<file path="config.mk">
export PLATFORM = asap7
export DESIGN_NAME = fetch_sequencer_flat
export DESIGN_NICKNAME = d
export VERILOG_FILES = /design/src/rtl/fetch_sequencer_pkg.sv /design/src/rtl/fetch_sequencer_if.sv /design/src/rtl/fetch_sequencer_perf_cnt.sv /design/src/rtl/fetch_sequencer.sv /design/src/flat_wrapper.sv
export SDC_FILE = /design/constraint.sdc
export NUM_CORES = 1
export LEC_CHECK = 0
export ABC_CLOCK_PERIOD_IN_PS = 595
export BUFFER_PORTS_ARGS = -buffer_cell BUFx2_ASAP7_75t_R
export CORE_ASPECT_RATIO = 1.4
export CORE_MARGIN = 1.2
export CORE_UTILIZATION = 47
export CORNER = WC
export CTS_CLUSTER_SIZE = 10
export DETAILED_ROUTE_END_ITERATION = 8
export PLACE_DENSITY_LB_ADDON = 0.12
export SKIP_CTS_REPAIR_TIMING = 1
export SYNTH_ARGS = -nofsm -noshare
export SYNTH_HDL_FRONTEND = slang
export SYNTH_SLANG_ARGS = --single-unit
</file>
<file path="constraint.sdc">
# times in ps, capacitances in fF
create_clock -name clk -period 595 [get_ports clk]
set_clock_uncertainty 10 [all_clocks]
set_input_delay 148.75 -clock clk [delete_from_list [all_inputs] [get_ports clk]]
set_output_delay 148.75 -clock clk [all_outputs]
set_load 2 [all_outputs]
</file>
<file path="src/rtl/fetch_sequencer_pkg.sv">
// Shared types and constants for the fetch sequencer.
// Contents: fetch FSM state encoding, instruction/PC width, PC increment,
//           and a helper that flags a redirect target not on a 4-byte boundary.
package fetch_pkg;

    localparam int unsigned ILEN    = 32;
    localparam int unsigned PC_STEP = 4;

    typedef enum logic [1:0] {
        IDLE,
        REQ,
        DRAIN,
        VALID
    } fetch_state_t;

    // Any nonzero low bit means the target cannot hold a 32-bit instruction.
    function automatic logic is_misaligned(input logic [ILEN-1:0] addr);
        return addr[1:0] != 2'b00;
    endfunction

endpackage

</file>
<file path="src/rtl/fetch_sequencer_if.sv">
// Groups the instruction-memory and decode handshake signals of the fetch stage.
// Signals:
//   imem_req/imem_addr    request side toward instruction memory
//   imem_ack/imem_rdata   memory accept and same-cycle instruction word
//   instr_valid/instr/instr_pc  instruction presented to decode
//   instr_ready           decode consumes the instruction
// Modports: master = fetch sequencer, slave = memory + decode side.
interface fetch_sequencer_if;
    import fetch_pkg::*;

    logic            imem_req;
    logic [ILEN-1:0] imem_addr;
    logic            imem_ack;
    logic [ILEN-1:0] imem_rdata;
    logic            instr_valid;
    logic            instr_ready;
    logic [ILEN-1:0] instr;
    logic [ILEN-1:0] instr_pc;

    modport master (
        output imem_req, imem_addr, instr_valid, instr, instr_pc,
        input  imem_ack, imem_rdata, instr_ready
    );

    modport slave (
        input  imem_req, imem_addr, instr_valid, instr, instr_pc,
        output imem_ack, imem_rdata, instr_ready
    );

endinterface

</file>
<file path="src/rtl/fetch_sequencer_perf_cnt.sv">
// Saturating event counter used for fetch statistics (built only when
// FETCH_PERF_CNT_EN is defined in the top).
// Ports:
//   clk     clock
//   rst     asynchronous active-low reset, clears the count
//   i_inc   count one event this cycle
//   o_cnt   current count, sticks at all-ones
module fetch_perf_cnt #(
    parameter int unsigned W = 32
) (
    input  logic         clk,
    input  logic         rst,
    input  logic         i_inc,
    output logic [W-1:0] o_cnt
);

    logic [W-1:0] r_cnt;

    always_ff @(posedge clk or negedge rst) begin
        if (!rst) begin
            r_cnt <= '0;
        end else if (i_inc && (r_cnt != '1)) begin
            r_cnt <= r_cnt + W'(1);
        end
    end

    assign o_cnt = r_cnt;

endmodule

</file>
<file path="src/rtl/fetch_sequencer.sv">
// Program-counter owner and single-outstanding instruction fetch sequencer.
// Applies branch/jump redirects; a misaligned target is replaced by TRAP_VEC.
// Optional macro: FETCH_PERF_CNT_EN adds fetch_cnt / flush_cnt counters.
// Ports:
//   clk, rst          clock, asynchronous active-low reset
//   stall             holds the sequencer in IDLE/VALID
//   redirect(_pc)     one-cycle redirect pulse and its target
//   bus               imem request/ack and decode valid/ready (master)
//   pc                next address to fetch
//   misalign_trap     one-cycle pulse when TRAP_VEC was substituted
//   fetch_cnt         accepted instructions        (FETCH_PERF_CNT_EN)
//   flush_cnt         discarded fetches            (FETCH_PERF_CNT_EN)
module fetch_sequencer
    import fetch_pkg::*;
#(
    parameter logic [31:0] RESET_PC = 32'h0000_0000,
    parameter logic [31:0] TRAP_VEC = 32'h0000_0100
`ifdef FETCH_PERF_CNT_EN
    ,
    parameter int unsigned CNT_W    = 32
`endif
) (
    input  logic                 clk,
    input  logic                 rst,
    input  logic                 stall,
    input  logic                 redirect,
    input  logic [ILEN-1:0]      redirect_pc,
    fetch_sequencer_if.master    bus,
    output logic [ILEN-1:0]      pc,
    output logic                 misalign_trap
`ifdef FETCH_PERF_CNT_EN
    ,
    output logic [CNT_W-1:0]     fetch_cnt,
    output logic [CNT_W-1:0]     flush_cnt
`endif
);

    fetch_state_t    r_state;
    logic [ILEN-1:0] r_pc;
    logic [ILEN-1:0] r_pc_pend;
    logic [ILEN-1:0] r_instr;
    logic [ILEN-1:0] r_instr_pc;
    logic            r_trap;

    logic [ILEN-1:0] w_tgt;
    logic            w_ack;

    assign w_tgt = is_misaligned(redirect_pc) ? TRAP_VEC : redirect_pc;
    assign w_ack = bus.imem_ack;

    // Fetch FSM: PC, pending redirect target and the presented instruction.
    always_ff @(posedge clk or negedge rst) begin
        if (!rst) begin
            r_state    <= IDLE;
            r_pc       <= RESET_PC;
            r_pc_pend  <= RESET_PC;
            r_instr    <= '0;
            r_instr_pc <= '0;
            r_trap     <= 1'b0;
        end else begin
            // Every state accepts a redirect, so the trap flag is state-independent.
            r_trap <= redirect && is_misaligned(redirect_pc);
            case (r_state)
                IDLE: begin
                    if (redirect) begin
                        r_pc <= w_tgt;
                    end else if (!stall) begin
                        r_state <= REQ;
                    end
                end
                REQ: begin
                    if (w_ack) begin
                        if (redirect) begin
                            r_pc <= w_tgt;
                        end else begin
                            r_instr    <= bus.imem_rdata;
                            r_instr_pc <= r_pc;
                            r_pc       <= r_pc + ILEN'(PC_STEP);
                            r_state    <= VALID;
                        end
                    end else if (redirect) begin
                        // Address must stay stable until ack; park the target.
                        r_pc_pend <= w_tgt;
                        r_state   <= DRAIN;
                    end
                end
                DRAIN: begin
                    if (w_ack) begin
                        r_pc    <= redirect ? w_tgt : r_pc_pend;
                        r_state <= REQ;
                    end else if (redirect) begin
                        r_pc_pend <= w_tgt;
                    end
                end
                VALID: begin
                    if (redirect) begin
                        r_pc    <= w_tgt;
                        r_state <= REQ;
                    end else if (bus.instr_ready && !stall) begin
                        r_state <= REQ;
                    end
                end
                default: r_state <= IDLE;
            endcase
        end
    end

    // Handshake strobes decode directly from the state register.
    assign bus.imem_req    = (r_state == REQ) || (r_state == DRAIN);
    assign bus.imem_addr   = r_pc;
    assign bus.instr_valid = (r_state == VALID);
    assign bus.instr       = r_instr;
    assign bus.instr_pc    = r_instr_pc;
    assign pc              = r_pc;
    assign misalign_trap   = r_trap;

`ifdef FETCH_PERF_CNT_EN
    logic w_fetch_inc;
    logic w_flush_inc;

    assign w_fetch_inc = (r_state == REQ) && w_ack && !redirect;
    assign w_flush_inc = ((r_state == REQ) && w_ack && redirect) ||
                         ((r_state == DRAIN) && w_ack);

    fetch_perf_cnt #(.W(CNT_W)) u_fetch_cnt (
        .clk   (clk),
        .rst   (rst),
        .i_inc (w_fetch_inc),
        .o_cnt (fetch_cnt)
    );

    fetch_perf_cnt #(.W(CNT_W)) u_flush_cnt (
        .clk   (clk),
        .rst   (rst),
        .i_inc (w_flush_inc),
        .o_cnt (flush_cnt)
    );
`endif

endmodule

</file>
<file path="src/flat_wrapper.sv">
// flat-port wrapper written by rule: the top's interface ports become plain ports
module fetch_sequencer_flat import fetch_pkg::*;
#(
    parameter logic [31:0] RESET_PC = 32'h0000_0000,
    parameter logic [31:0] TRAP_VEC = 32'h0000_0100

)
  (clk, rst, stall, redirect, redirect_pc, pc, misalign_trap, bus_imem_req, bus_imem_addr, bus_instr_valid, bus_instr, bus_instr_pc, bus_imem_ack, bus_imem_rdata, bus_instr_ready);
  fetch_sequencer_if bus_i ();
  input  logic clk;
  input  logic rst;
  input  logic stall;
  input  logic redirect;
  input  logic [ILEN-1:0] redirect_pc;
  output logic [ILEN-1:0] pc;
  output logic misalign_trap;
  output wire logic [$bits(bus_i.imem_req)-1:0] bus_imem_req;
  output wire logic [$bits(bus_i.imem_addr)-1:0] bus_imem_addr;
  output wire logic [$bits(bus_i.instr_valid)-1:0] bus_instr_valid;
  output wire logic [$bits(bus_i.instr)-1:0] bus_instr;
  output wire logic [$bits(bus_i.instr_pc)-1:0] bus_instr_pc;
  input wire logic [$bits(bus_i.imem_ack)-1:0] bus_imem_ack;
  input wire logic [$bits(bus_i.imem_rdata)-1:0] bus_imem_rdata;
  input wire logic [$bits(bus_i.instr_ready)-1:0] bus_instr_ready;
  assign bus_imem_req = bus_i.imem_req;
  assign bus_imem_addr = bus_i.imem_addr;
  assign bus_instr_valid = bus_i.instr_valid;
  assign bus_instr = bus_i.instr;
  assign bus_instr_pc = bus_i.instr_pc;
  assign bus_i.imem_ack = bus_imem_ack;
  assign bus_i.imem_rdata = bus_imem_rdata;
  assign bus_i.instr_ready = bus_instr_ready;
  fetch_sequencer #(.RESET_PC(RESET_PC), .TRAP_VEC(TRAP_VEC)) u_core (.clk(clk), .rst(rst), .stall(stall), .redirect(redirect), .redirect_pc(redirect_pc), .bus(bus_i), .pc(pc), .misalign_trap(misalign_trap));
endmodule
</file>
Word-level counts from Yosys, hierarchy flattened. Index checks and enable logic that the tools add are counted.

Register bits after elaboration: 131.

Add/subtract/negate cells: 1. Equality and inequality tests: 11. Muxes and demuxes: 16. Bitwise gates (word level): 2. Reduce and logical (&&, ||, !) cells: 12.

Operators by type and width (count): $mux 32 (6); $pmux 32 s3 (1); $add 32x3->32 const B (1); $mux 2 (8); $ne 2x2->1 const B (4); $pmux 2 s4 (1); $ne 3x3->1 const B (2); $reduce_and 3->1 (2); $reduce_and 6->1 (1); $eq 2x2->1 const B (2); $reduce_or 2->1 (2); $ne 3x2->1 const B (1); $eq 2x1->1 const B (1); $logic_and 1x1->1 (2); $logic_not 2->1 (1); $ne 2x1->1 const B (1); $not 1->1 (2); $reduce_and 2->1 (1); $reduce_bool 2->1 (1); $logic_not 1->1 (1); $logic_or 1x1->1 (1).

Depth between registers and ports, before layout. Gate-level depths: netlist of run 1.

Word-level depth: 5. Gate-level depth with buffers: 8. Depth with buffers taken out: 6.

Least setup slack after synthesis of run 1. No wires, ideal clock.

Kind: flip-flop to flip-flop. Start: register u_core.r_pc[15], in the netlist u_core.bus.imem_addr[15]. End: register u_core.r_pc[28], in the netlist u_core.bus.imem_addr[28]. Library setup time: 40.4 ps. Arrival: 490.8 ps. Required time: 544.6 ps. Setup slack: 53.8 ps. Stages on the path, launching flop included: 7. Path buffers: 0. Cells stage by stage: DFFASRHQNx1 OR4x1 OR5x1 OR4x1 OR5x1 AO21x1 AOI22x1.

Word-level cells in the longest chain between the ends: 4.

Ends and longest elaborated chain: start, declared (line fetch_sequencer.sv:39) `logic [ILEN-1:0] r_pc;`; start signal, assigned (line fetch_sequencer.sv:66) `r_pc <= w_tgt;`; start signal, assigned (line fetch_sequencer.sv:74) `r_pc <= w_tgt;`; start signal, assigned (line fetch_sequencer.sv:78) `r_pc <= r_pc + ILEN'(PC_STEP);`; $add 32x3->32 (line fetch_sequencer.sv:78); $mux 32 (line fetch_sequencer.sv:73) `if (redirect) begin`; $mux 32 (line fetch_sequencer.sv:72) `if (w_ack) begin`; $pmux 32 s3 (line fetch_sequencer.sv:63) `case (r_state)`.

Every way passes these cells. The select of a mux whose other input is x is not followed. A chain may end at the register's enable or synchronous reset.

Worst setup path after layout of run 1.
Start: register u_core.r_state[1]. End: output bus_instr_valid.

Word-level cells in the longest chain between the ends: 1.

Ends and longest elaborated chain: start, declared (line fetch_sequencer.sv:38) `fetch_state_t r_state;`; start signal, assigned (line fetch_sequencer.sv:54) `r_state <= IDLE;`; start signal, assigned (line fetch_sequencer.sv:68) `r_state <= REQ;`; start signal, assigned (line fetch_sequencer.sv:79) `r_state <= VALID;`; $eq 2x2->1 (line fetch_sequencer.sv:111) `assign bus.instr_valid = (r_state == VALID);`; end, declared (line flat_wrapper.sv:19) `output wire logic [$bits(bus_i.instr_valid)-1:0] bus_instr_valid;`.

Every way passes these cells.

==> impl_metrics.yaml, run 1 <==
outcome:
  status: "complete, no violations"
route:
  num_vias: 8944
  ant_nets: 0
  drtIter0Drc: 295
  drc_errors: 0
  dr.pass1.iters: 4
  vias_per_cell: 7.10
  routed_wirelength_um: 2770
  routedWlPerCell_um: 2.20
placed_design:
  globalplace.congestion: 0.599
  dp_hpwl_um: 2050
  port-buffer-count: 200
  placed_cell_area_um2: 130
worst_setup_path:
  crit_path_end_kind: "output pin"
  cp-start-kind: "flip-flop"
  critical_path_arrival_ps: 411
  critPathMaxFanout: 14
  critPathKind: "flip-flop to output pin"
  required_ps: 436
power:
  ir_drop_v: 0.00231
  p_per_area_mw_per_mm2: 9330
  p_leak_nw: 1280
synth:
  ys.flop_type: "DFFASRHQNx1"
  synth_most_common_cell: "DFFASRHQNx1"
  ys_ff_latch: 131
  synth_comb_area_leader: "compound AO/OA/AOI/OAI gates"
  ys_types: 29
  synth_top_area_share_pct: 45.3
  synth-compound-area-share_pct: 25.2
  syn_area_um2: 110
  avgSynthCellArea_um2: 0.133
  ys_seq_area_share_pct: 45.3
  synth_fa_ha_area_share_pct: 0
  synth_area_leaders: "DFFASRHQNx1, AO21x1, BUFx2, INVx1, OA21x2"
  synthXorXnorAreaFrac_pct: 0.731
  ys_top_cells_by_count: "DFFASRHQNx1, INVx1, AO21x1, BUFx2, AND3x1"
  synthCells: 824
  synth_simple_gate_area_share_pct: 18.0
  post-synth-top-area-cell: "DFFASRHQNx1"
  yosys_warnings: 1
  async_flop_share_pct: 100
floorplan:
  core-area_um2: 229
  top_level_ports: 201
  chipWidth_um: 15.3
  initial_utilization_pct: 47.9
  die_y_um: 20.5
  die-area_um2: 314
  rows: 66
finish:
  multiInputGateArea_um2: 48.1
  nets: 1186
  nFillCells: 1334
  synthToLayoutAreaGrowth_pct: 23.6
  seqCellArea_um2: 49.7
  drive_gt1_share_pct: 34.9
  n_antenna_cell: 0
  design_area_um2: 136
  fin_util_pct: 59.2
sta:
  max_freq_mhz: 1750
  finalCritPeriodShare_pct: 95.8
  post-route-min-period_ps: 570
  hold_viol_final: 0
  finalSetupViolations: 0
  tightest_slew_ps: 202
  rsz0062_at_grt: "false"
  finalMaxSlewViolations: 0
  tns_ps: 0
  timing.slew.headroom_pct: 37.0
clocking:
  clkSlewWorstSetupHoldPaths_ps: 22
  cts_buffers: 17
  cts-root-buf: "BUFx4"
  clock_latency_ps: 124
  cts_tree: "built"
  cts_buffer_depth: 2
  htreeDepth: 4
  cts.sinks: 131
job:
  cap_violations: 0
grt:
  grt_max_degree: 51
  grt-ovfl-total: 0
  grt.total_usage_pct: 10.6
  grt_pass1_vias: 7932
  grt_pass1_wl_um: 4220
hold_path:
  hp-class: "input port to asynchronous set/reset pin"
[where the power goes]
group / switching, mW / internal, mW
sequential: 0.0579 / 0.347
combinational: 0.341 / 0.303
clock: 0.0752 / 0.140
total: 0.474 / 0.790
[per-stage QoR]
stage | power, mW | std cells | hold WS (ps) | worst slack [ps]
after global placement | 1.05 | 1229 | 71.6 | 49.6
after detailed placement | 1.05 | 1229 | 71.9 | 44.7
after global routing | 1.31 | 1259 | 36.9 | 5.10
after floorplan | 0.889 | 954 | 68.6 | 53.8
final | 1.26 | 1259 | 40.5 | 25.0
after CTS | 1.27 | 1259 | 40.3 | 19.0
[worst paths after layout]
check                                              from                  endpoint  slack, ps  cells after the start
worst max-delay path                  u_core.r_state[1]           bus_instr_valid         25                      3
worst min-delay path                                rst      u_core.bus.instr[29]         41                      1
worst max register to register  u_core.bus.imem_addr[2]  u_core.bus.imem_addr[21]         37                      6
worst min register to register     u_core.r_pc_pend[20]      u_core.r_pc_pend[20]         72                      1
max in group asynchronous                           rst  u_core.bus.imem_addr[24]        362                      2
min in group clk                     bus_imem_rdata[10]      u_core.bus.instr[10]         63                      3
[worst max-delay path: stages, from the launching register on]
cell         delay [ps]
DFFASRHQNx1         124
BUFx2                84
NOR2x1               38
BUFx2                41
[registers in the layout (all words and copies together) (netlist names)]
signal	flops
u_core.bus.imem_addr	32
u_core.bus.instr	32
u_core.bus.instr_pc	32
u_core.misalign_trap	1
u_core.r_pc_pend	32
u_core.r_state	2
[cell families (layout without fill, tap and decap cells)]
kind of cell / after synthesis / after routing
AO/OA/AOI/OAI: 257 / 257
AND/OR/NAND/NOR: 219 / 219
other: 1 / 131
flip-flops: 131 / 131
buffers and inverters: 211 / 384
XOR/XNOR: 5 / 5
[routing by layer]
metal	global-route usage, %	vias to the layer above	routed length, um
M1	-	3272	-
M7	0	-	0
M5	2.98	0	101
M6	0	0	0
M3	21.3	644	1350
M2	24.9	4916	976
M4	2.98	112	341
[cell usage in the layout, fill, tap and decap left out, types with 29 or more instances in the layout]
cell / count
AND2x2: 40
AND3x1: 54
AO21x1: 101
AO32x1: 29
BUFx2: 225
DFFASRHQNx1: 131
INVx1: 118
NAND2x1: 29
OA21x2: 49
OR3x1: 51
TIEHIx1: 131
[area by class of cell]
cell class | count | share of cell area (%)
Clock inverter | 1 | 0.0645
Tie cell | 131 | 4.23
Sequential cell | 131 | 36.6
Inverter | 120 | 3.89
Tap cell | 132 | 2.84
Multi-Input combinational cell | 481 | 35.5
Clock buffer | 29 | 3.87
Timing Repair Buffer | 234 | 13.0
Note: power is estimated with default switching activity, not from simulation.
==> run 2, diff against run 1 <==
--- a/config.mk
+++ b/config.mk
@@ -5,6 +5,7 @@
 export SDC_FILE = /design/constraint.sdc
 export NUM_CORES = 1
 export LEC_CHECK = 0
+export ABC_AREA = 1
 export ABC_CLOCK_PERIOD_IN_PS = 595
 export BUFFER_PORTS_ARGS = -buffer_cell BUFx2_ASAP7_75t_R
 export CORE_ASPECT_RATIO = 1.4
==> run 2 against run 1 <==
Synthesized cell count increased by 16%. Die area grew 8.1%. Synthesized area rose by 9.4%. Wire length grew 2.7%. Sequential share of layout area down 2.4 points. Via count shrank 0.50%. Clock power decreased by 2%. Critical path depth is 1 higher. Final area grew 7.0%. Fmax rose by 0.67%. Critical path type unchanged. Highest routed layer unchanged.
==> impl_metrics.yaml, run 2 <==
clocking:
  clkSlewWorstSetupHoldPaths_ps: 22
  cts_tree: "built"
  clock_latency_ps: 125
  cts_buffer_depth: 2
  cts.sinks: 131
  cts_buffers: 17
  cts-root-buf: "BUFx4"
  htreeDepth: 4
synth:
  ys_seq_area_share_pct: 41.4
  avgSynthCellArea_um2: 0.126
  yosys_warnings: 1
  ys_types: 31
  post-synth-top-area-cell: "DFFASRHQNx1"
  ys_ff_latch: 131
  syn_area_um2: 120
  synth_area_leaders: "DFFASRHQNx1, NOR2x1, AO21x1, NAND2x1, BUFx2"
  ys_top_cells_by_count: "NOR2x1, DFFASRHQNx1, INVx1, AO21x1, NAND2x1"
  synth_most_common_cell: "NOR2x1"
  synthCells: 955
  synth_top_area_share_pct: 41.4
  ys.flop_type: "DFFASRHQNx1"
  async_flop_share_pct: 100
worst_setup_path:
  critPathMaxFanout: 8
  critPathKind: "flip-flop to output pin"
  cp_num_buf_inv: 2
  critPathTopFamily: "flip-flops"
  required_ps: 436
  critical_path_arrival_ps: 407
  slowest_delay_ps: 134
  cp-start-kind: "flip-flop"
  cp_slowest_cell: "DFFASRHQNx1"
  crit_path_end_kind: "output pin"
  r2r_start: "u_core.r_state[1]"
  crit_start: "u_core.r_state[1]"
  worstPathCellList: "INVx3, NAND2x1, NAND2x2, BUFx2"
sta:
  rsz0062_at_grt: "false"
  finalSetupViolations: 0
  tns_ps: 0
  hold_viol_final: 0
  max_freq_mhz: 1770
  finalCritPeriodShare_pct: 95.2
  finalMaxSlewViolations: 0
  post-route-min-period_ps: 566
  timing.slew.headroom_pct: 22.7
  tightest_slew_ps: 247
finish:
  fin_util_pct: 57.9
  final_cell_mix: "BUFx2, NOR2x1, DFFASRHQNx1, TIEHIx1, INVx1"
  final_common_cell: "BUFx2"
  synthToLayoutAreaGrowth_pct: 20.8
  n_antenna_cell: 0
  drive_gt1_share_pct: 28.1
  nFillCells: 1503
  nets: 1311
outcome:
  status: "complete, no violations"
grt:
  grt_use_m2_pct: 22.9
  grt_pass1_wl_um: 4320
  top_usage_layer: "M2"
  use_m3_pct: 21.0
  grt.total_usage_pct: 10.1
  m4_usage_pct: 3.02
  grt-ovfl-total: 0
  grt_max_degree: 72
  grt_pass1_vias: 8043
placed_design:
  port-buffer-count: 200
  globalplace.congestion: 0.575
  dp_hpwl_um: 2200
floorplan:
  die-area_um2: 339
  top_level_ports: 201
  chipWidth_um: 15.9
  core-area_um2: 250
  initial_utilization_pct: 47.9
  die_y_um: 21.3
  rows: 69
power:
  swShare_pct: 41.9
  seq_power_share_pct: 31.8
  combPwrFrac_pct: 51.8
  p_per_area_mw_per_mm2: 8850
  ir_drop_v: 0.00257
  p_clk_share_pct: 16.4
  p_int_mw: 0.746
  p_leak_nw: 1380
  p_sw_mw: 0.538
job:
  cap_violations: 0
route:
  vias_per_cell: 6.39
  dr.pass1.iters: 6
  drtIter0Drc: 143
  num_vias: 8899
  ant_nets: 0
  wl_m4_um: 270
  m3_length_um: 1420
  routedWlPerCell_um: 2.05
  drt-m2-wl_um: 1070
  drc_errors: 0
  routed_wirelength_um: 2850
hold_path:
  hp-class: "input port to asynchronous set/reset pin"
run 2: cell count changes after synthesis, moves of 22 or more:
cell	change
NAND2x1	+72
OAI21x1	+29
AOI21x1	+22
NOR2x1	+128
AO32x1	-23
OR3x1	-43
run 2: layer usage:
layer  part of all wire [%]  vias to the layer above
M1                        -                     3443
M7                        0                        -
M3                       50                      482
M4                      9.5                      112
M2                       38                     4862
M6                        0                        0
M5                      2.9                        0
run 2: logic make-up after synthesis:
kind of cell	synth area share, %
and+or+nand+nor	25.7
DFF	41.4
xor gates and xnor gates	0.267
other	0.0364
AOI/OAI and AO/OA	21.7
buffers and inverters	11.0
run 2: path summary, 6_finish.rpt:
check | depth (start not counted) | endpoint | slack, ps
setup / recovery | 4 | bus_imem_req | 29
hold / removal | 1 | u_core.bus.instr[9] | 45
setup reg to reg | 9 | u_core.r_pc_pend[30] | 64
hold reg to reg | 1 | u_core.r_pc_pend[22] | 73
max in group asynchronous | 2 | u_core.r_state[1] | 377
min in group clk | 3 | u_core.bus.instr[24] | 65
run 2: area by class of cell:
class	count	area, um^2	share of cell area (%)
Inverter	132	5.83	4.02
Timing Repair Buffer	231	17.4	12.0
Multi-Input combinational cell	597	57.2	39.4
Tap cell	138	4.02	2.77
Sequential cell	131	49.7	34.2
Clock buffer	23	4.40	3.03
Clock inverter	9	0.816	0.563
Tie cell	131	5.73	3.95
run 2: worst reg2reg max path: stages (launching register included):
cell	delay, ps
DFFASRHQNx1	129
INVx3	31
NAND2x1	35
NAND2x2	38
NAND2x2	24
BUFx2	70
NOR2x2	31
BUFx3	67
OA21x2	48
AOI21x1	17
run 2: power by group through the flow:
stage / clock network, mW / logic (mW) / registers [mW]
floorplan: 0 / 0.534 / 0.394
global placement: 0 / 0.666 / 0.412
detailed placement: 0 / 0.669 / 0.413
CTS: 0.214 / 0.671 / 0.408
global route: 0.221 / 0.702 / 0.415
finish: 0.211 / 0.666 / 0.408
run 2: stage by stage:
step | std cells | area [um^2] | total power, mW | hold slack [ps] | setup WS, ps
floorplan | 1085 | 126 | 0.928 | 68.3 | 118
global placement | 1360 | 140 | 1.08 | 71.1 | 63.5
detailed placement | 1360 | 140 | 1.08 | 73.2 | 58.8
CTS | 1392 | 145 | 1.29 | 48.6 | 21.7
global route | 1392 | 145 | 1.34 | 42.3 | 6.76
finish | 1392 | 145 | 1.29 | 45.2 | 28.8
